The PDK used here is ASAP7 with modified .lib files: the timing, capacitance and power values were changed, while the .lef, .gds and wire RC files are unchanged. All results below are for the modified .lib, and differ from what the original PDK gives.

**config.mk**
```make
export PLATFORM = asap7
export DESIGN_NAME = axi4_lite_master_bridge
export DESIGN_NICKNAME = d
export VERILOG_FILES = /design/src/rtl/axi4_lite_pkg.sv /design/src/rtl/axi4_lite_valid_hold.sv /design/src/rtl/axi4_lite_master_bridge.sv
export SDC_FILE = /design/constraint.sdc
export NUM_CORES = 1
export LEC_CHECK = 0
export ABC_AREA = 1
export BUFFER_PORTS_ARGS = -buffer_cell BUFx2_ASAP7_75t_R
export CORE_MARGIN = 2
export CORE_UTILIZATION = 32
export CORNER = WC
export CTS_BUF_LIST = BUFx16f_ASAP7_75t_R
export DETAILED_ROUTE_END_ITERATION = 12
export SLEW_MARGIN = 20
export SYNTH_ARGS = -nofsm -noshare
export SYNTH_HDL_FRONTEND = slang
export SYNTH_SLANG_ARGS = --single-unit
export WC_NLDM_LIB_FILES = /design/modified/asap7sc7p5t_AO_RVT_SS_nldm_211120.lib /design/modified/asap7sc7p5t_INVBUF_RVT_SS_nldm_220122.lib /design/modified/asap7sc7p5t_OA_RVT_SS_nldm_211120.lib /design/modified/asap7sc7p5t_SIMPLE_RVT_SS_nldm_211120.lib /design/modified/asap7sc7p5t_SEQ_RVT_SS_nldm_220123.lib
```
**constraint.sdc**
```tcl
# times in ps, capacitances in fF
create_clock -name ACLK -period 250 [get_ports ACLK]
set_clock_uncertainty 20 [all_clocks]
set_input_delay 0 -clock ACLK [delete_from_list [all_inputs] [get_ports ACLK]]
set_output_delay 0 -clock ACLK [all_outputs]
set_load 10 [all_outputs]
```
**src/rtl/axi4_lite_pkg.sv**
```systemverilog
// rtl/axi4_lite_pkg.sv - shared AXI4-Lite response codes, widths and bridge FSM states
package axi4_lite_pkg;

  localparam int AXI_ADDR_WIDTH = 8;
  localparam int AXI_DATA_WIDTH = 32;

  localparam logic [1:0] RESP_OKAY   = 2'b00;
  localparam logic [1:0] RESP_EXOKAY = 2'b01;
  localparam logic [1:0] RESP_SLVERR = 2'b10;
  localparam logic [1:0] RESP_DECERR = 2'b11;

  typedef enum logic [2:0] {
    ST_IDLE,
    ST_WR_REQ,
    ST_WR_RESP,
    ST_RD_REQ,
    ST_RD_DATA,
    ST_RSP
  } bridge_state_e;

  function automatic logic resp_is_err(input logic [1:0] resp);
    return resp != RESP_OKAY;
  endfunction

endpackage

```
**src/rtl/axi4_lite_valid_hold.sv**
```systemverilog
// rtl/axi4_lite_valid_hold.sv - VALID/payload holding register: set on load, cleared on handshake
module axi4_lite_valid_hold #(
  parameter int WIDTH = 8
) (
  input  logic             clk_i,
  input  logic             rst_ni,
  input  logic             load_i,
  input  logic [WIDTH-1:0] payload_i,
  input  logic             ready_i,
  output logic             valid_o,
  output logic [WIDTH-1:0] payload_o
);

  logic             valid_q, valid_d;
  logic [WIDTH-1:0] payload_q, payload_d;

  always_comb begin
    valid_d   = valid_q;
    payload_d = payload_q;
    if (load_i) begin
      valid_d   = 1'b1;
      payload_d = payload_i;
    end else if (valid_q && ready_i) begin
      valid_d   = 1'b0;
    end
  end

  always_ff @(posedge clk_i or negedge rst_ni) begin
    if (!rst_ni) begin
      valid_q   <= 1'b0;
      payload_q <= '0;
    end else begin
      valid_q   <= valid_d;
      payload_q <= payload_d;
    end
  end

  assign valid_o   = valid_q;
  assign payload_o = payload_q;

endmodule

```
**src/rtl/axi4_lite_master_bridge.sv**
```systemverilog
// rtl/axi4_lite_master_bridge.sv - single-outstanding command/response to AXI4-Lite master bridge
module axi4_lite_master_bridge
  import axi4_lite_pkg::*;
#(
  parameter int ADDR_WIDTH    = AXI_ADDR_WIDTH,
  parameter int DATA_WIDTH    = AXI_DATA_WIDTH,
  parameter int ERR_CNT_WIDTH = 8
) (
  input  logic                     ACLK,
  input  logic                     ARESETN,
  input  logic                     cmd_valid,
  output logic                     cmd_ready,
  input  logic                     cmd_write,
  input  logic [ADDR_WIDTH-1:0]    cmd_addr,
  input  logic [DATA_WIDTH-1:0]    cmd_wdata,
  input  logic [DATA_WIDTH/8-1:0]  cmd_wstrb,
  output logic                     rsp_valid,
  input  logic                     rsp_ready,
  output logic [DATA_WIDTH-1:0]    rsp_rdata,
  output logic [1:0]               rsp_resp,
  output logic                     rsp_write,
  output logic [ERR_CNT_WIDTH-1:0] err_count,
  output logic [ADDR_WIDTH-1:0]    AWADDR,
  output logic                     AWVALID,
  input  logic                     AWREADY,
  output logic [DATA_WIDTH-1:0]    WDATA,
  output logic [DATA_WIDTH/8-1:0]  WSTRB,
  output logic                     WVALID,
  input  logic                     WREADY,
  input  logic [1:0]               BRESP,
  input  logic                     BVALID,
  output logic                     BREADY,
  output logic [ADDR_WIDTH-1:0]    ARADDR,
  output logic                     ARVALID,
  input  logic                     ARREADY,
  input  logic [DATA_WIDTH-1:0]    RDATA,
  input  logic [1:0]               RRESP,
  input  logic                     RVALID,
  output logic                     RREADY
);

  localparam int STRB_WIDTH = DATA_WIDTH / 8;

  bridge_state_e state_q, state_d;

  logic load_wr, load_rd, cap_b, cap_r;

  logic [DATA_WIDTH-1:0]    rsp_rdata_q, rsp_rdata_d;
  logic [1:0]               rsp_resp_q, rsp_resp_d;
  logic                     rsp_write_q, rsp_write_d;
  logic [ERR_CNT_WIDTH-1:0] err_count_q, err_count_d;
  logic [1:0]               cap_resp;

  axi4_lite_valid_hold #(.WIDTH(ADDR_WIDTH)) u_aw_hold (
    .clk_i     (ACLK),
    .rst_ni    (ARESETN),
    .load_i    (load_wr),
    .payload_i (cmd_addr),
    .ready_i   (AWREADY),
    .valid_o   (AWVALID),
    .payload_o (AWADDR)
  );

  axi4_lite_valid_hold #(.WIDTH(DATA_WIDTH + STRB_WIDTH)) u_w_hold (
    .clk_i     (ACLK),
    .rst_ni    (ARESETN),
    .load_i    (load_wr),
    .payload_i ({cmd_wstrb, cmd_wdata}),
    .ready_i   (WREADY),
    .valid_o   (WVALID),
    .payload_o ({WSTRB, WDATA})
  );

  axi4_lite_valid_hold #(.WIDTH(ADDR_WIDTH)) u_ar_hold (
    .clk_i     (ACLK),
    .rst_ni    (ARESETN),
    .load_i    (load_rd),
    .payload_i (cmd_addr),
    .ready_i   (ARREADY),
    .valid_o   (ARVALID),
    .payload_o (ARADDR)
  );

  always_ff @(posedge ACLK or negedge ARESETN) begin
    if (!ARESETN) begin
      state_q <= ST_IDLE;
    end else begin
      state_q <= state_d;
    end
  end

  always_comb begin
    state_d   = state_q;
    cmd_ready = 1'b0;
    BREADY    = 1'b0;
    RREADY    = 1'b0;
    rsp_valid = 1'b0;
    load_wr   = 1'b0;
    load_rd   = 1'b0;
    cap_b     = 1'b0;
    cap_r     = 1'b0;
    unique case (state_q)
      ST_IDLE: begin
        cmd_ready = 1'b1;
        if (cmd_valid) begin
          if (cmd_write) begin
            load_wr = 1'b1;
            state_d = ST_WR_REQ;
          end else begin
            load_rd = 1'b1;
            state_d = ST_RD_REQ;
          end
        end
      end
      // AW and W retire independently; leave once neither will still be valid next cycle.
      ST_WR_REQ: begin
        if ((!AWVALID || AWREADY) && (!WVALID || WREADY)) begin
          state_d = ST_WR_RESP;
        end
      end
      ST_WR_RESP: begin
        BREADY = 1'b1;
        if (BVALID) begin
          cap_b   = 1'b1;
          state_d = ST_RSP;
        end
      end
      ST_RD_REQ: begin
        if (ARVALID && ARREADY) begin
          state_d = ST_RD_DATA;
        end
      end
      ST_RD_DATA: begin
        RREADY = 1'b1;
        if (RVALID) begin
          cap_r   = 1'b1;
          state_d = ST_RSP;
        end
      end
      ST_RSP: begin
        rsp_valid = 1'b1;
        if (rsp_ready) begin
          state_d = ST_IDLE;
        end
      end
      default: state_d = ST_IDLE;
    endcase
  end

  assign cap_resp = cap_b ? BRESP : RRESP;

  always_comb begin
    rsp_rdata_d = rsp_rdata_q;
    rsp_resp_d  = rsp_resp_q;
    rsp_write_d = rsp_write_q;
    err_count_d = err_count_q;
    if (cap_b) begin
      rsp_rdata_d = '0;
      rsp_resp_d  = BRESP;
      rsp_write_d = 1'b1;
    end else if (cap_r) begin
      rsp_rdata_d = RDATA;
      rsp_resp_d  = RRESP;
      rsp_write_d = 1'b0;
    end
    // Saturate rather than wrap so a flood of errors never reads back as few.
    if ((cap_b || cap_r) && resp_is_err(cap_resp) && (err_count_q != '1)) begin
      err_count_d = err_count_q + ERR_CNT_WIDTH'(1);
    end
  end

  always_ff @(posedge ACLK or negedge ARESETN) begin
    if (!ARESETN) begin
      rsp_rdata_q <= '0;
      rsp_resp_q  <= RESP_OKAY;
      rsp_write_q <= 1'b0;
      err_count_q <= '0;
    end else begin
      rsp_rdata_q <= rsp_rdata_d;
      rsp_resp_q  <= rsp_resp_d;
      rsp_write_q <= rsp_write_d;
      err_count_q <= err_count_d;
    end
  end

  assign rsp_rdata = rsp_rdata_q;
  assign rsp_resp  = rsp_resp_q;
  assign rsp_write = rsp_write_q;
  assign err_count = err_count_q;

endmodule
```
**asap7_excerpts/config.mk**
```make
# Excerpt of asap7/config.mk
# A value set with ?= is a default, which the design's own settings replace.
export DONT_USE_CELLS          = *x1p*_ASAP7* *xp*_ASAP7*
export DONT_USE_CELLS          += SDF* ICG*
export IO_PLACER_H             ?= M4
export IO_PLACER_V             ?= M5
export PLACE_DENSITY ?= 0.60
export MIN_ROUTING_LAYER       ?= M2
export MIN_CLK_ROUTING_LAYER   ?= M4
export MAX_ROUTING_LAYER       ?= M7
```
**asap7_excerpts/tech.lef**
```lef
# Excerpt of asap7/lef/asap7_tech_1x_201209.lef
LAYER M2
  TYPE ROUTING ;
  DIRECTION HORIZONTAL ;
  WIDTH 0.018 ;
  PITCH 0.045 0.036 ;
END M2
LAYER M3
  TYPE ROUTING ;
  DIRECTION VERTICAL ;
  PITCH 0.036 ;
  WIDTH 0.018 ;
END M3
LAYER M4
  TYPE ROUTING ;
  DIRECTION HORIZONTAL ;
  PITCH 0.048 ;
  WIDTH 0.024 ;
END M4
LAYER M5
  TYPE ROUTING ;
  DIRECTION VERTICAL ;
  PITCH 0.048 ;
  WIDTH 0.024 ;
END M5
LAYER M6
  TYPE ROUTING ;
  DIRECTION HORIZONTAL ;
  PITCH 0.064 ;
  WIDTH 0.032 ;
END M6
LAYER M7
  TYPE ROUTING ;
  DIRECTION VERTICAL ;
  PITCH 0.064 ;
  WIDTH 0.032 ;
  TYPE ROUTING ;
  DIRECTION VERTICAL ;
END M7
# Excerpt of asap7/lef/asap7sc7p5t_28_R_1x_220121a.lef
SITE asap7sc7p5t
  CLASS CORE ;
  SIZE 0.054 BY 0.270 ;
END asap7sc7p5t
```
**asap7_excerpts/setRC.tcl**
```tcl
# Excerpt of asap7/setRC.tcl
# kohm/um and fF/um, for estimates until the routed wires are extracted.
set_layer_rc -layer M2 -resistance 4.62311E-02 -capacitance 1.84542E-01
set_layer_rc -layer M3 -resistance 3.63251E-02 -capacitance 1.53955E-01
set_layer_rc -layer M4 -resistance 2.03083E-02 -capacitance 1.89434E-01
set_layer_rc -layer M5 -resistance 1.93005E-02 -capacitance 1.71593E-01
set_layer_rc -layer M6 -resistance 1.18619E-02 -capacitance 1.76146E-01
set_layer_rc -layer M7 -resistance 1.25311E-02 -capacitance 1.47030E-01
set_wire_rc -signal -resistance 3.23151E-02 -capacitance 1.73323E-01
set_wire_rc -clock -resistance 5.13971E-02 -capacitance 1.44549E-01
```
**asap7_excerpts/modified/cells.lib**
```liberty
/* Modified .lib (not the original ASAP7 values) */
/* An excerpt, not the whole library; the values are the modified ones that the flow read. It holds,
   for a selection of cell families, the type with the most total area after synthesis of the first
   run. Some cells of the worst setup path after layout of the first run are included. Delay tables
   are given for some arcs of that path, cut to the rows and columns near its slews and loads. Of an
   arc's conditions, only those that set its delay on the path are kept. Further tables are
   examples, with their first few index points only. Units and nominal conditions, the same in each
   file, are given once. Other cells, attributes and tables are omitted. */
/* /design/modified/asap7sc7p5t_AO_RVT_SS_nldm_211120.lib (modified) */
library (asap7sc7p5t_AO_RVT_SS_nldm_211120) {
  delay_model : table_lookup;
  capacitive_load_unit (1,ff);
  leakage_power_unit : "1pW";
  time_unit : "1ps";
  voltage_unit : "1V";
  input_threshold_pct_fall : 50;
  input_threshold_pct_rise : 50;
  nom_voltage : 0.63;
  output_threshold_pct_fall : 50;
  output_threshold_pct_rise : 50;
  slew_lower_threshold_pct_fall : 10;
  slew_lower_threshold_pct_rise : 10;
  slew_upper_threshold_pct_fall : 90;
  slew_upper_threshold_pct_rise : 90;
  lu_table_template (delay_template_7x7_x1) {
    variable_1 : input_net_transition;
    variable_2 : total_output_net_capacitance;
  }
  cell (AOI21x1_ASAP7_75t_R) {
    area : 0.11664;
    leakage_power () {
      value : 2930.21;
    }
    pin (Y) {
      direction : output;
      function : "(!A1 * !B) + (!A2 * !B)";
      timing () {
        related_pin : "A1";
        timing_sense : negative_unate;
        timing_type : combinational;
        cell_rise (delay_template_7x7_x1) {
          index_1 ("5, 10");
          index_2 ("0.36, 0.72");
          values ( \
            "7.2267, 8.70162", \
            "7.94004, 9.4257" \
          );
        }
      }
    }
    pin (A1) {
      direction : input;
      capacitance : 0.977977;
    }
    pin (A2) {
      direction : input;
      capacitance : 0.841084;
    }
    pin (B) {
      direction : input;
      capacitance : 1.01303;
    }
  }
}
/* /design/modified/asap7sc7p5t_INVBUF_RVT_SS_nldm_220122.lib (modified) */
library (asap7sc7p5t_INVBUF_RVT_SS_nldm_211120) {
  lu_table_template (delay_template_7x7_x1) {
    variable_1 : input_net_transition;
    variable_2 : total_output_net_capacitance;
  }
  power_lut_template (power_template_7x7_x1) {
    variable_1 : input_transition_time;
    variable_2 : total_output_net_capacitance;
  }
  cell (BUFx2_ASAP7_75t_R) {
    area : 0.0729;
    leakage_power () {
      value : 1603.02;
    }
    pin (Y) {
      direction : output;
      function : "A";
      internal_power () {
        related_pin : "A";
        rise_power (power_template_7x7_x1) {
          index_1 ("5, 10, 20");
          index_2 ("1.44, 2.88");
          values ( \
            "0.184861, 0.193281", \
            "0.182305, 0.190443", \
            "0.176683, 0.183578" \
          );
        }
      }
    }
    pin (A) {
      direction : input;
      capacitance : 0.471045;
    }
  }
  cell (BUFx6f_ASAP7_75t_R) {
    area : 0.1458;
    pin (Y) {
      direction : output;
      function : "A";
      timing () {
        related_pin : "A";
        timing_sense : positive_unate;
        timing_type : combinational;
        cell_fall (delay_template_7x7_x1) {
          index_1 ("10, 20, 40");
          index_2 ("5.76, 11.52, 23.04, 46.08");
          values ( \
            "15.4673, 18.4825, 23.8851, 34.1588", \
            "17.384, 20.4326, 25.83, 36.116", \
            "21.1119, 24.1446, 29.5227, 39.8063" \
          );
        }
      }
    }
    pin (A) {
      direction : input;
      capacitance : 1.04089;
    }
  }
  cell (INVx1_ASAP7_75t_R) {
    area : 0.04374;
    leakage_power () {
      value : 975.878;
    }
    pin (Y) {
      direction : output;
      function : "!A";
      internal_power () {
        related_pin : "A";
        rise_power (power_template_7x7_x1) {
          index_1 ("5, 10");
          index_2 ("0.72, 1.44");
          values ( \
            "0.160117, 0.162589", \
            "0.15554, 0.159063" \
          );
        }
      }
    }
    pin (A) {
      direction : input;
      capacitance : 0.497739;
    }
  }
  cell (INVx2_ASAP7_75t_R) {
    area : 0.05832;
    pin (Y) {
      direction : output;
      function : "!A";
      timing () {
        related_pin : "A";
        timing_sense : negative_unate;
        timing_type : combinational;
        cell_rise (delay_template_7x7_x1) {
          index_1 ("10, 20");
          index_2 ("1.44, 2.88");
          values ( \
            "6.34717, 9.10635", \
            "8.3694, 11.2454" \
          );
        }
      }
    }
    pin (A) {
      direction : input;
      capacitance : 0.95405;
    }
  }
}
/* /design/modified/asap7sc7p5t_OA_RVT_SS_nldm_211120.lib (modified) */
library (asap7sc7p5t_OA_RVT_SS_nldm_211120) {
  lu_table_template (delay_template_7x7_x1) {
    variable_1 : input_net_transition;
    variable_2 : total_output_net_capacitance;
  }
  cell (OA21x2_ASAP7_75t_R) {
    area : 0.10206;
    leakage_power () {
      value : 2919.95;
    }
    pin (Y) {
      direction : output;
      function : "(A1 * B) + (A2 * B)";
      timing () {
        related_pin : "B";
        timing_sense : positive_unate;
        timing_type : combinational;
        when : "(A1 * !A2)";
        cell_rise (delay_template_7x7_x1) {
          index_1 ("10, 20");
          index_2 ("1.44, 2.88");
          values ( \
            "33.0628, 38.9033", \
            "35.5904, 41.4421" \
          );
        }
      }
    }
    pin (A1) {
      direction : input;
      capacitance : 0.415534;
    }
    pin (A2) {
      direction : input;
      capacitance : 0.439768;
    }
    pin (B) {
      direction : input;
      capacitance : 0.430602;
    }
  }
}
/* /design/modified/asap7sc7p5t_SIMPLE_RVT_SS_nldm_211120.lib (modified) */
library (asap7sc7p5t_SIMPLE_RVT_SS_nldm_211120) {
  lu_table_template (delay_template_7x7_x1) {
    variable_1 : input_net_transition;
    variable_2 : total_output_net_capacitance;
  }
  cell (NAND2x1_ASAP7_75t_R) {
    area : 0.08748;
    leakage_power () {
      value : 1060.7;
    }
    pin (Y) {
      direction : output;
      function : "(!A) + (!B)";
      timing () {
        related_pin : "A";
        timing_sense : negative_unate;
        timing_type : combinational;
        cell_fall (delay_template_7x7_x1) {
          index_1 ("5, 10");
          index_2 ("0.72, 1.44");
          values ( \
            "6.34522, 8.29752", \
            "7.33964, 9.30775" \
          );
        }
      }
    }
    pin (A) {
      direction : input;
      capacitance : 1.10063;
    }
    pin (B) {
      direction : input;
      capacitance : 1.10009;
    }
  }
  cell (NOR2x1_ASAP7_75t_R) {
    area : 0.08748;
    leakage_power () {
      value : 1595.99;
    }
    pin (Y) {
      direction : output;
      function : "(!A * !B)";
      timing () {
        related_pin : "A";
        timing_sense : negative_unate;
        timing_type : combinational;
        cell_rise (delay_template_7x7_x1) {
          index_1 ("5, 10");
          index_2 ("0.72, 1.44, 2.88");
          values ( \
            "11.2952, 15.0618, 22.5127", \
            "12.6172, 16.4117, 23.8933" \
          );
        }
      }
    }
    pin (A) {
      direction : input;
      capacitance : 1.06243;
    }
    pin (B) {
      direction : input;
      capacitance : 1.07989;
    }
  }
  cell (OR3x1_ASAP7_75t_R) {
    area : 0.08748;
    leakage_power () {
      value : 1394.02;
    }
    pin (Y) {
      direction : output;
      function : "(A) + (B) + (C)";
      timing () {
        related_pin : "A";
        timing_sense : positive_unate;
        timing_type : combinational;
        cell_fall (delay_template_7x7_x1) {
          index_1 ("5, 10, 20, 40");
          index_2 ("0.72, 1.44");
          values ( \
            "25.778, 29.3022", \
            "26.2482, 29.785", \
            "27.6651, 31.2011", \
            "31.2131, 34.7271" \
          );
        }
      }
    }
    pin (A) {
      direction : input;
      capacitance : 0.52172;
    }
    pin (B) {
      direction : input;
      capacitance : 0.485358;
    }
    pin (C) {
      direction : input;
      capacitance : 0.485853;
    }
  }
  cell (TIEHIx1_ASAP7_75t_R) {
    area : 0.04374;
    leakage_power () {
      value : 1.77178;
    }
    pin (H) {
      direction : output;
      function : "1";
    }
  }
  cell (XOR2x2_ASAP7_75t_R) {
    area : 0.16038;
    leakage_power () {
      value : 3949.84;
    }
    pin (Y) {
      direction : output;
      function : "(A * !B) + (!A * B)";
      timing () {
        related_pin : "A";
        timing_sense : positive_unate;
        timing_type : combinational;
        when : "!B";
        cell_rise (delay_template_7x7_x1) {
          index_1 ("5, 10, 20");
          index_2 ("1.44, 2.88");
          values ( \
            "21.0578, 24.95", \
            "21.9863, 25.8702", \
            "23.5858, 27.4696" \
          );
        }
      }
    }
    pin (A) {
      direction : input;
      capacitance : 0.821837;
    }
    pin (B) {
      direction : input;
      capacitance : 0.874121;
    }
  }
}
/* /design/modified/asap7sc7p5t_SEQ_RVT_SS_nldm_220123.lib (modified) */
library (asap7sc7p5t_SEQ_RVT_SS_nldm_220123) {
  lu_table_template (delay_template_7x7) {
    variable_1 : input_net_transition;
    variable_2 : total_output_net_capacitance;
  }
  power_lut_template (passive_power_template_7x1) {
    variable_1 : input_transition_time;
  }
  cell (DFFASRHQNx1_ASAP7_75t_R) {
    area : 0.37908;
    leakage_power () {
      value : 6567.2;
    }
    pin (QN) {
      direction : output;
      function : "IQN";
      timing () {
        related_pin : "CLK";
        timing_sense : non_unate;
        timing_type : rising_edge;
        cell_rise (delay_template_7x7) {
          index_1 ("10, 20");
          index_2 ("1.44, 2.88, 5.76");
          values ( \
            "55.5091, 64.2702, 78.7742", \
            "57.9311, 66.6933, 81.1974" \
          );
        }
      }
    }
    pin (CLK) {
      direction : input;
      capacitance : 0.503419;
      internal_power () {
        when : "(!D * !RESETN * !SETN * !QN)";
        rise_power (passive_power_template_7x1) {
          index_1 ("5, 10, 20");
          values ( \
            "0.231372, 0.229659, 0.226945" \
          );
        }
      }
    }
    pin (D) {
      direction : input;
      capacitance : 0.612261;
    }
    pin (RESETN) {
      direction : input;
      capacitance : 0.816669;
    }
    pin (SETN) {
      direction : input;
      capacitance : 1.19064;
    }
    ff (IQN,IQNN) {
      clear : "!SETN";
      clocked_on : "CLK";
      next_state : "!D";
      preset : "!RESETN";
    }
  }
}
```
The following results are with the modified .lib, not the original.
# [Word-level counts from Yosys, hierarchy flattened]
# Cells that the tools add are included.
[word_totals] regBits=101 in_bits=90 output_inout_bits=102 elab_cells=77
[op_classes] addsub=1 n_eq_ne=12 n_mux=35 n_reduce_logical=18
[op_table] op="$mux 32" n=2
[op_table] op="$mux 1" n=22
[op_table] op="$mux 3" n=6
[op_table] op="$pmux 3 s6" n=1
[op_table] op="$ne 2x2->1 const B" n=6
[op_table] op="$reduce_bool 2->1" n=5
[op_table] op="$add 8x1->8 const B" n=1
[op_table] op="$mux 2" n=4
[op_table] op="$ne 8x8->1 const B" n=1
[op_table] op="$eq 3x2->1 const B" n=2
[op_table] op="$eq 3x3->1 const B" n=2
[op_table] op="$logic_and 1x1->1" n=6
[op_table] op="$reduce_and 6->1" n=1
[op_table] op="$eq 3x1->1 const B" n=1
[op_table] op="$logic_not 3->1" n=1
[op_table] op="$logic_or 1x1->1" n=3
[op_table] op="$logic_not 1->1" n=2

# [Depth between registers and ports, before layout]
# Gate-level depths: netlist of the first run.
[depth] depth_word=6 mapped_depth=10

# [Hierarchy]
# From an unflattened synthesis of the first run, not the netlist that was laid out.
[hier_totals] cells_unflattened=563 area_unflattened_um2=83.791
[modules_own_cells] module="axi4_lite_master_bridge" n_inst=1 cells_each=273 area_per_inst_um2=37.121
[modules_own_cells] module="axi4_lite_valid_hold (u_w_hold)" n_inst=1 cells_each=194 area_per_inst_um2=30.370
[modules_own_cells] module="axi4_lite_valid_hold (u_ar_hold ...)" n_inst=2 cells_each=48 area_per_inst_um2=8.150

# [Worst setup path before layout of the first run]
# No wires, ideal clock.
[synth_path] path_kind="register to register" startpoint="reg state_q[1]" endpoint="reg err_count_q[0] (netlist: err_count[0])" setup_time_ps=23.0 arrival_ps=233.8 slack_ps=-26.8 path_stages_with_launch=9 path_buffers=0 synth_period_minus_slack_ps=276.8 cell_sequence="DFFASRHQNx1 -> INVx2 -> NAND3x2 -> INVx3 -> NAND2x2 -> INVx1 -> AOI21x1 -> AOI21x1 -> XOR2x1"
[synth_between] elab_chain_len=6 word_cells_on_any_way=9 classes_between="2 x eq/ne; 3 x mux; 4 x reduce/logical"
[synth_rtl] element="start: declaration" line_no="axi4_lite_master_bridge.sv:44" rtl="bridge_state_e state_q, state_d;"
[synth_rtl] element="start signal: assignment" line_no="axi4_lite_master_bridge.sv:88" rtl="state_q <= state_d;"
[synth_rtl] element="$eq 3x2->1" line_no="axi4_lite_master_bridge.sv:102" rtl="unique case (state_q)"
[synth_rtl] element="$mux 1" line_no="axi4_lite_master_bridge.sv:102"
[synth_rtl] element="$mux 2" line_no="axi4_lite_master_bridge.sv:150" rtl="assign cap_resp = cap_b ? BRESP : RRESP;"
[synth_rtl] element="$reduce_bool 2->1" line_no="axi4_lite_pkg.sv:22" rtl="return resp != RESP_OKAY;"
[synth_rtl] element="$logic_and 1x1->1 * (2 in series)" line_no="axi4_lite_master_bridge.sv:167" rtl="if ((cap_b || cap_r) && resp_is_err(cap_resp) && (err_count_q != '1)) begin"
[synth_rtl] element="end signal: assignment" line_no="axi4_lite_master_bridge.sv:182" rtl="err_count_q <= err_count_d;"
[synth_rtl] element="end: declaration" line_no="axi4_lite_master_bridge.sv:51" rtl="logic [ERR_CNT_WIDTH-1:0] err_count_q, err_count_d;"
# Every way passes the cells marked *; elsewhere a longest branch is shown, timed or not.
# A chain may end at the register's enable or synchronous reset.

# [Final worst setup path of the first run]
[layout_path] startpoint="reg state_q[1]" endpoint="reg u_w_hold.payload_q[10] (netlist: u_w_hold.payload_o[10])"
[layout_between] elab_chain_len=2
[layout_rtl] element="$logic_not 3->1" line_no="axi4_lite_master_bridge.sv:102"
[layout_rtl] element="$mux 1" line_no="axi4_lite_master_bridge.sv:102"
[layout_rtl] element="end signal: assignment" line_no="axi4_lite_valid_hold.sv:34" rtl="payload_q <= payload_d;"
[layout_rtl] element="end: declaration" line_no="axi4_lite_valid_hold.sv:15" rtl="logic [WIDTH-1:0] payload_q, payload_d;"
# Every way passes these cells.

# [The excerpt's cells in the synthesized netlist of the first run]
[synth_cell_usage] cell="DFFASRHQNx1" n=101 area_um2=38.287
[synth_cell_usage] cell="INVx1" n=138 area_um2=6.036
[synth_cell_usage] cell="BUFx2" n=59 area_um2=4.301
[synth_cell_usage] cell="NAND2x1" n=46 area_um2=4.024
[synth_cell_usage] cell="OA21x2" n=39 area_um2=3.980
[synth_cell_usage] cell="AOI21x1" n=23 area_um2=2.683
[synth_cell_usage] cell="NOR2x1" n=23 area_um2=2.012
[synth_cell_usage] cell="XOR2x2" n=4 area_um2=0.642
[synth_cell_usage] cell="BUFx6f" n=4 area_um2=0.583
[synth_cell_usage] cell="OR3x1" n=5 area_um2=0.437
[synth_cell_usage] cell="INVx2" n=6 area_um2=0.350
[synth_cell_usage] cell="TIEHIx1" n=1 area_um2=0.044
[synth_cell_usage] cell="types not in the excerpt (16)" n=78 area_um2=9.404
[synth_cell_usage] cell="all cells" n=527 area_um2=72.783

# [Cell delays on the worst setup path of the routed design of the first run]
# Extracted parasitics: loads include the wires, and delays are computed at the effective capacitance, not at the whole load.
[layout_path_start] path_kind="register to register" launch_clk_at_ps=34.6
[layout_arcs] cell="DFFASRHQNx1" pins="CLK to QN" edges="rise to rise" wire_delay_in_ps=0.0 input_slew_ps=10.6 fanout=2 load_cap_fF=3.17 cell_delay_ps=65.8
[layout_arcs] cell="NAND2x2" pins="A to Y" edges="rise to fall" wire_delay_in_ps=0.2 input_slew_ps=43.6 fanout=2 load_cap_fF=1.71 cell_delay_ps=11.8
[layout_arcs] cell="INVx2" pins="A to Y" edges="fall to rise" wire_delay_in_ps=0.1 input_slew_ps=12.3 fanout=1 load_cap_fF=1.25 cell_delay_ps=6.4
[layout_arcs] cell="NAND2x1" pins="A to Y" edges="rise to fall" wire_delay_in_ps=0.1 input_slew_ps=7.3 fanout=2 load_cap_fF=1.27 cell_delay_ps=8.3
[layout_arcs] cell="OR3x1" pins="A to Y" edges="fall to fall" wire_delay_in_ps=0.1 input_slew_ps=10.8 fanout=1 load_cap_fF=1.08 cell_delay_ps=28.1
[layout_arcs] cell="BUFx6f" pins="A to Y" edges="fall to fall" wire_delay_in_ps=0.0 input_slew_ps=14.3 fanout=14 load_cap_fF=14.93 cell_delay_ps=17.3
[layout_arcs] cell="BUFx6f" pins="A to Y" edges="fall to fall" wire_delay_in_ps=7.5 input_slew_ps=30.1 fanout=8 load_cap_fF=9.82 cell_delay_ps=21.0
[layout_arcs] cell="NAND2x1" pins="B to Y" edges="fall to rise" wire_delay_in_ps=0.4 input_slew_ps=14.0 fanout=1 load_cap_fF=0.56 cell_delay_ps=8.7
[layout_arcs] cell="OA21x2" pins="B to Y" edges="rise to rise" wire_delay_in_ps=0.1 input_slew_ps=13.8 fanout=1 load_cap_fF=0.94 cell_delay_ps=32.0
[layout_capture] arrival_ps=242.5 t_required_ps=241.0 slack_ps=-1.5

The following results are with the modified .lib, not the original.
==> impl_metrics.env, run 1 <==
export IMPL_hp_class="in -> reg"
export IMPL_synthAdderAreaFrac_pct=0
export IMPL_dpl_hpwl_mm=1.38
export IMPL_clk_path_buf_depth=2
export IMPL_hold_ws_ps=-0.743
export IMPL_drv_slew=0
export IMPL_syn2layout_area_growth_pct=60.3
export IMPL_route_detailed_wl_per_inst_um=1.71
export IMPL_min_to="state_q[0]"
export IMPL_max_slew_margin_pct=54.2
export IMPL_grt_max_degree=34
export IMPL_clk_pin_slew_ps=11
export IMPL_holdPathStages=7
export IMPL_place_congestion=0.545
export IMPL_fin_crit_sh_pct=101
export IMPL_synth_cell_type_count=28
export IMPL_drt_iter0_markers=99
export IMPL_cts_inserted_buffers=9
export IMPL_synth_xor_area_share_pct=1.34
export IMPL_synth_compound_area_share_pct=18.7
export IMPL_critPathLaunchType="flip-flop"
export IMPL_wirelength_mm=1.96
export IMPL_cap_viol_max_count=0
export IMPL_viasPerCell=5.46
export IMPL_synth_seq_cells=101
export IMPL_rr_worst_depth=8
export IMPL_fill_cells=1103
export IMPL_syn_inst=527
export IMPL_peakVddDrop_uv=9270
export IMPL_core_area_um2=223
export IMPL_syn_area_per_cell_um2=0.138
export IMPL_synthSimpleGateAreaFrac_pct=10.5
export IMPL_diodes=0
export IMPL_clock_sinks=101
export IMPL_tightest_slew_ps=147
export IMPL_netlist_area_um2=72.8
export IMPL_cts_tree="built"
export IMPL_cts_max_level=3
export IMPL_crit_fanout=14
export IMPL_grt_overflow=0
export IMPL_grt_pass1_vias=5795
export IMPL_leakage_nw=1380
export IMPL_run_status="complete, but fails checks"
export IMPL_grt_usage_pct=6.26
export IMPL_crit_type="reg -> reg"
export IMPL_io_buffers=191
export IMPL_rr_startpoint="state_q[1]"
export IMPL_clk_latency_ps=35
export IMPL_clock_fmax_mhz=3980
export IMPL_path_cells="NAND2x2 -> INVx2 -> NAND2x1 -> OR3x1 -> BUFx6f -> BUFx6f -> NAND2x1 -> OA21x2"
export IMPL_r2r_setup_slack_ps=-2
export IMPL_cp_end_kind="flip-flop"
export IMPL_synth_warnings=1
export IMPL_final_util_pct=52.3
export IMPL_r2r_end="u_w_hold.payload_o[10]"
export IMPL_grt_pass1_wl_mm=2.96
export IMPL_drc=0
export IMPL_die_area_um2=364
export IMPL_crit_required_ps=241
export IMPL_crit_slowest_cell="DFFASRHQNx1"
export IMPL_period_needed_ps=252
export IMPL_fp_dieH_um=19.1
export IMPL_fin_ws_ps=-1.53
export IMPL_start_util_pct=32.6
export IMPL_finalPower_mw=3.17
export IMPL_placed_area_um2=94.3
export IMPL_rows=55
export IMPL_final_cell_area_um2=117
export IMPL_vias=6268
export IMPL_ys_seq_area_share_pct=52.6
export IMPL_fin_nets=1124
export IMPL_min_delay_start="cmd_valid"
export IMPL_die_x_um=19.1
export IMPL_cts_root_buf="BUFx16f"
export IMPL_io_pins=192
export IMPL_critical_path_max_stage_delay_ps=66
export IMPL_dr_pass1_iters=4
export IMPL_setup_viol=5
export IMPL_rsz0062_at_grt="true"
export IMPL_cellPowerDensity_nw_per_um2=27200
export IMPL_drt_antenna_violating_nets=0
export IMPL_drive_gt1_share_pct=54.6
export IMPL_arrival_ps=243
export IMPL_synth_comb_area_leader="compound AO/OA/AOI/OAI gates"
export IMPL_finalHoldViolations=2
export IMPL_violations="negative hold slack, negative setup slack"
per-layer routing:
layer,vias up,GRT usage [%],routed length [um]
M7,-,0,0
M5,0,2.77,135
M2,3339,12.8,722
M4,127,2.35,173
M1,2458,-,-
M3,344,12.7,929
M6,0,0,0
synthesized netlist by cell type, drive strengths merged:
cell,count,area [um2]
AO21,22,1.92
AO32,16,1.87
AOI21,23,2.68
AOI211,1,0.175
AOI22,16,2.33
AOI221,2,0.408
BUF,72,5.73
DFFASRHQN,101,38.3
INV,145,6.46
NAND2,50,4.61
NAND3,2,0.452
NOR2,24,2.16
OA21,39,3.98
OAI21,1,0.117
OAI22,1,0.146
OR3,5,0.437
TIEHI,1,0.0437
XNOR2,1,0.160
XOR2,5,0.816
per-stage QoR:
stage,std cells,worst slack (ps),TNS [ps]
6_report,1149,-1.53,-4.87
5_1_grt,1149,-8.97,-197
4_1_cts,1090,-0.808,-2.02
3_5_place_dp,891,-0.205,-0.205
3_3_place_gp,891,2.20,0
2_1_floorplan,627,-12.9,-122
how the worst max path moves through the flow:
stage	from	to	slack (ps)
after global placement	state_q[1]	u_aw_hold.payload_o[6]	2
after floorplan	state_q[1]	err_count[0]	-13
final	state_q[1]	u_w_hold.payload_o[10]	-2
after global routing	state_q[1]	u_w_hold.payload_o[13]	-9
after detailed placement	state_q[1]	err_count[1]	-0.2
after CTS	state_q[1]	u_w_hold.payload_o[13]	-0.8
worst max-delay path, delay by kind of cell (launching register included):
kind | cells | cell delay (ps)
flops | 1 | 66
simple gates | 4 | 57
buf+inv | 3 | 45
compound gates | 1 | 32
power breakdown:
part           switching [mW]  internal (mW)
clock network           0.162          0.309
registers               0.103          0.696
logic                    1.14          0.762
what timing repair did:
action,4_1_cts,5_1_grt
pin swaps,0,8
resized for setup,1,8
cloned,0,2
endpoints found under the hold margin,133,42
hold buffers,183,49
endpoints found under the setup margin,11,56
setup buffers,0,8
final cells by class:
type                    count  area, um2  area share, %
clock inverters             6      0.933          0.800
tie cells                 101       4.42           3.79
inverters                 145       6.63           5.69
repair buffers            468       36.5           31.3
flip-flops and latches    101       38.3           32.8
well taps                 110       3.21           2.75
multi-input cells         208       23.5           20.1
clock buffers              10       3.21           2.75
state kept, by name, indices dropped and copies added (netlist names):
register             count
u_aw_hold.valid_o        1
rsp_write                1
rsp_rdata               32
u_aw_hold.payload_o      8
u_w_hold.payload_o      36
u_ar_hold.payload_o      8
u_ar_hold.valid_o        1
state_q                  3
u_w_hold.valid_o         1
rsp_resp                 2
err_count                8
cell families (layout without fill, tap and decap cells):
logic type	Yosys count	count (layout)
buf+inv	217	629
simple gates	81	81
xor+xnor	6	6
flops	101	101
other cells	1	101
compound gates	121	121
cells in the final DEF, fill, tap and decap left out, drive strengths merged:
| cell | Yosys | layout |
|---|---|---|
| OR3 | 5 | 5 |
| BUF | 72 | 478 |
| CKINVDC | 0 | 2 |
| NAND3 | 2 | 2 |
| NAND2 | 50 | 50 |
| INV | 145 | 149 |
| XNOR2 | 1 | 1 |
| AO32 | 16 | 16 |
| TIEHI | 1 | 101 |
| OAI21 | 1 | 1 |
| OAI22 | 1 | 1 |
| XOR2 | 5 | 5 |
| AO21 | 22 | 22 |
| AOI21 | 23 | 23 |
| OA21 | 39 | 39 |
| AOI221 | 2 | 2 |
| NOR2 | 24 | 24 |
| AOI211 | 1 | 1 |
| DFFASRHQN | 101 | 101 |
| AOI22 | 16 | 16 |
(Power assumes the default switching activity.)
==> run 2, diff against run 1 <==
Settings changed: ABC_CLOCK_PERIOD_IN_PS set to 250, RECOVER_POWER set to 50.
The following results are with the modified .lib, not the original.
==> run 2 against run 1 <==
Compared with the run above: the run still ends with negative hold slack, negative setup slack unresolved; routed wire length about the same; worst setup slack about the same; cell count unchanged; via count is essentially flat.
==> impl_metrics.env, run 2 (synthesis results as in run 1) <==
export IMPL_cellPowerDensity_nw_per_um2=27200
export IMPL_r2r_end="u_w_hold.payload_o[10]"
export IMPL_wirelength_mm=1.96
export IMPL_finalHoldViolations=2
export IMPL_place_congestion=0.545
export IMPL_swShare_pct=44.3
export IMPL_final_util_pct=52.2
export IMPL_run_status="complete, but fails checks"
export IMPL_max_slew_margin_pct=54.3
export IMPL_cts_inserted_buffers=9
export IMPL_die_x_um=19.1
export IMPL_critPathLaunchType="flip-flop"
export IMPL_route_detailed_wl_per_inst_um=1.71
export IMPL_peakVddDrop_uv=9270
export IMPL_clk_pin_slew_ps=11
export IMPL_cap_viol_max_count=0
export IMPL_rows=55
export IMPL_holdPathStages=7
export IMPL_rr_startpoint="state_q[1]"
export IMPL_syn2layout_area_growth_pct=60.0
export IMPL_cts_max_level=3
export IMPL_wl_m2_um=724
export IMPL_crit_fanout=14
export IMPL_finalPower_mw=3.17
export IMPL_final_common_cell="BUFx2"
export IMPL_switchingPower_mw=1.40
export IMPL_cts_root_buf="BUFx16f"
export IMPL_grt_usage_pct=6.26
export IMPL_final_cell_mix="426 x BUFx2, 133 x INVx1, 101 x DFFASRHQNx1, 101 x TIEHIx1, 39 x OA21x2"
export IMPL_combPwrFrac_pct=59.9
export IMPL_viasPerCell=5.46
export IMPL_fin_nets=1124
export IMPL_fill_cells=1101
export IMPL_diodes=0
export IMPL_grt_max_degree=34
export IMPL_grt_pass1_wl_mm=2.96
export IMPL_drive_gt1_share_pct=54.6
export IMPL_intPower_mw=1.77
export IMPL_crit_required_ps=241
export IMPL_fp_dieH_um=19.1
export IMPL_grt_pass1_vias=5795
export IMPL_tightest_slew_ps=146
export IMPL_dpl_hpwl_mm=1.38
export IMPL_largest_reg_flops=36
export IMPL_crit_type="reg -> reg"
export IMPL_clk_latency_ps=35
export IMPL_dr_pass1_iters=4
export IMPL_hp_class="in -> reg"
export IMPL_start_util_pct=32.6
export IMPL_drc=0
export IMPL_cts_tree="built"
export IMPL_core_area_um2=223
export IMPL_violations="negative hold slack, negative setup slack"
export IMPL_drt_antenna_violating_nets=0
export IMPL_setup_viol=5
export IMPL_rsz0062_at_grt="true"
export IMPL_arrival_ps=243
export IMPL_seq_power_share_pct=25.2
export IMPL_routed_wl_m3_um=929
export IMPL_rr_worst_depth=8
export IMPL_fin_ws_ps=-1.53
export IMPL_pwr_share_clk_pct=14.9
export IMPL_r2r_setup_slack_ps=-2
export IMPL_clock_fmax_mhz=3980
export IMPL_min_to="state_q[0]"
export IMPL_grt_overflow=0
export IMPL_die_area_um2=364
export IMPL_cp_end_kind="flip-flop"
export IMPL_hold_ws_ps=-0.743
export IMPL_fin_crit_sh_pct=101
export IMPL_period_needed_ps=252
export IMPL_drt_iter0_markers=99
export IMPL_drv_slew=0
export IMPL_io_buffers=191
export IMPL_vias=6273
export IMPL_dr_wl_m4_um=172
export IMPL_clk_path_buf_depth=2
export IMPL_dp_slack_ps=-0.205
export IMPL_clock_sinks=101
export IMPL_io_pins=192
export IMPL_min_delay_start="cmd_valid"
export IMPL_leakage_nw=1370
run 2: cell count changes in the layout (fill, tap and decap cells not counted):
cell / change
BUFx2: +5
BUFx3: -3
BUFx6f: -2
run 2: power by group through the flow:
stage | registers, mW | clock network, mW | logic [mW]
floorplan | 0.793 | 0 | 1.54
global placement | 0.803 | 0 | 1.78
detailed placement | 0.805 | 0 | 1.79
CTS | 0.802 | 0.478 | 1.86
global route | 0.811 | 0.490 | 1.97
finish | 0.800 | 0.472 | 1.90
run 2: what timing repair did:
item	CTS	global route
endpoints found under the setup margin	11	56
endpoints found under the hold margin	133	42
pin swaps	0	8
hold buffers	183	49
cloned	0	2
gates resized for setup	1	8
setup buffers	0	8
run 2: critical path: stages (launching register included):
cell and delay (ps):
DFFASRHQNx1 66, NAND2x2 12, INVx2 6, NAND2x1 8
OR3x1 28, BUFx6f 17, BUFx6f 21, NAND2x1 9
OA21x2 32
run 2: layout make-up:
class,instances,area [um2],area share (%)
sequential,101,38.3,32.9
timing repair buffer,468,36.3,31.2
multi-input combinational,208,23.5,20.2
inverter,145,6.63,5.70
tie,101,4.42,3.79
clock buffer,10,3.21,2.75
tap,110,3.21,2.75
clock inverter,6,0.933,0.801
run 2: how the worst max path moves through the flow:
stage | from | to | slack (ps) | depth (start not counted)
6_report | state_q[1] | u_w_hold.payload_o[10] | -2 | 8
5_1_grt | state_q[1] | u_w_hold.payload_o[13] | -9 | 8
4_1_cts | state_q[1] | u_w_hold.payload_o[13] | -0.8 | 8
3_5_place_dp | state_q[1] | err_count[1] | -0.2 | 9
3_3_place_gp | state_q[1] | u_aw_hold.payload_o[6] | 2 | 9
2_1_floorplan | state_q[1] | err_count[0] | -13 | 8
run 2: metal layers:
layer	up-vias	track usage [%]	share of wire [%]
M1	2458	-	-
M2	3344	12.8	37
M3	344	12.7	47
M4	127	2.35	8.8
M5	0	2.77	6.9
M6	0	0	0
M7	-	0	0
run 2: metrics by stage:
| step | std cells | cell area (um2) | setup TNS, ps |
|---|---|---|---|
| 2_1_floorplan | 627 | 79.4 | -122 |
| 3_3_place_gp | 891 | 94.3 | 0 |
| 3_5_place_dp | 891 | 94.3 | -0.205 |
| 4_1_cts | 1090 | 112 | -2.02 |
| 5_1_grt | 1149 | 116 | -197 |
| 6_report | 1149 | 116 | -4.87 |
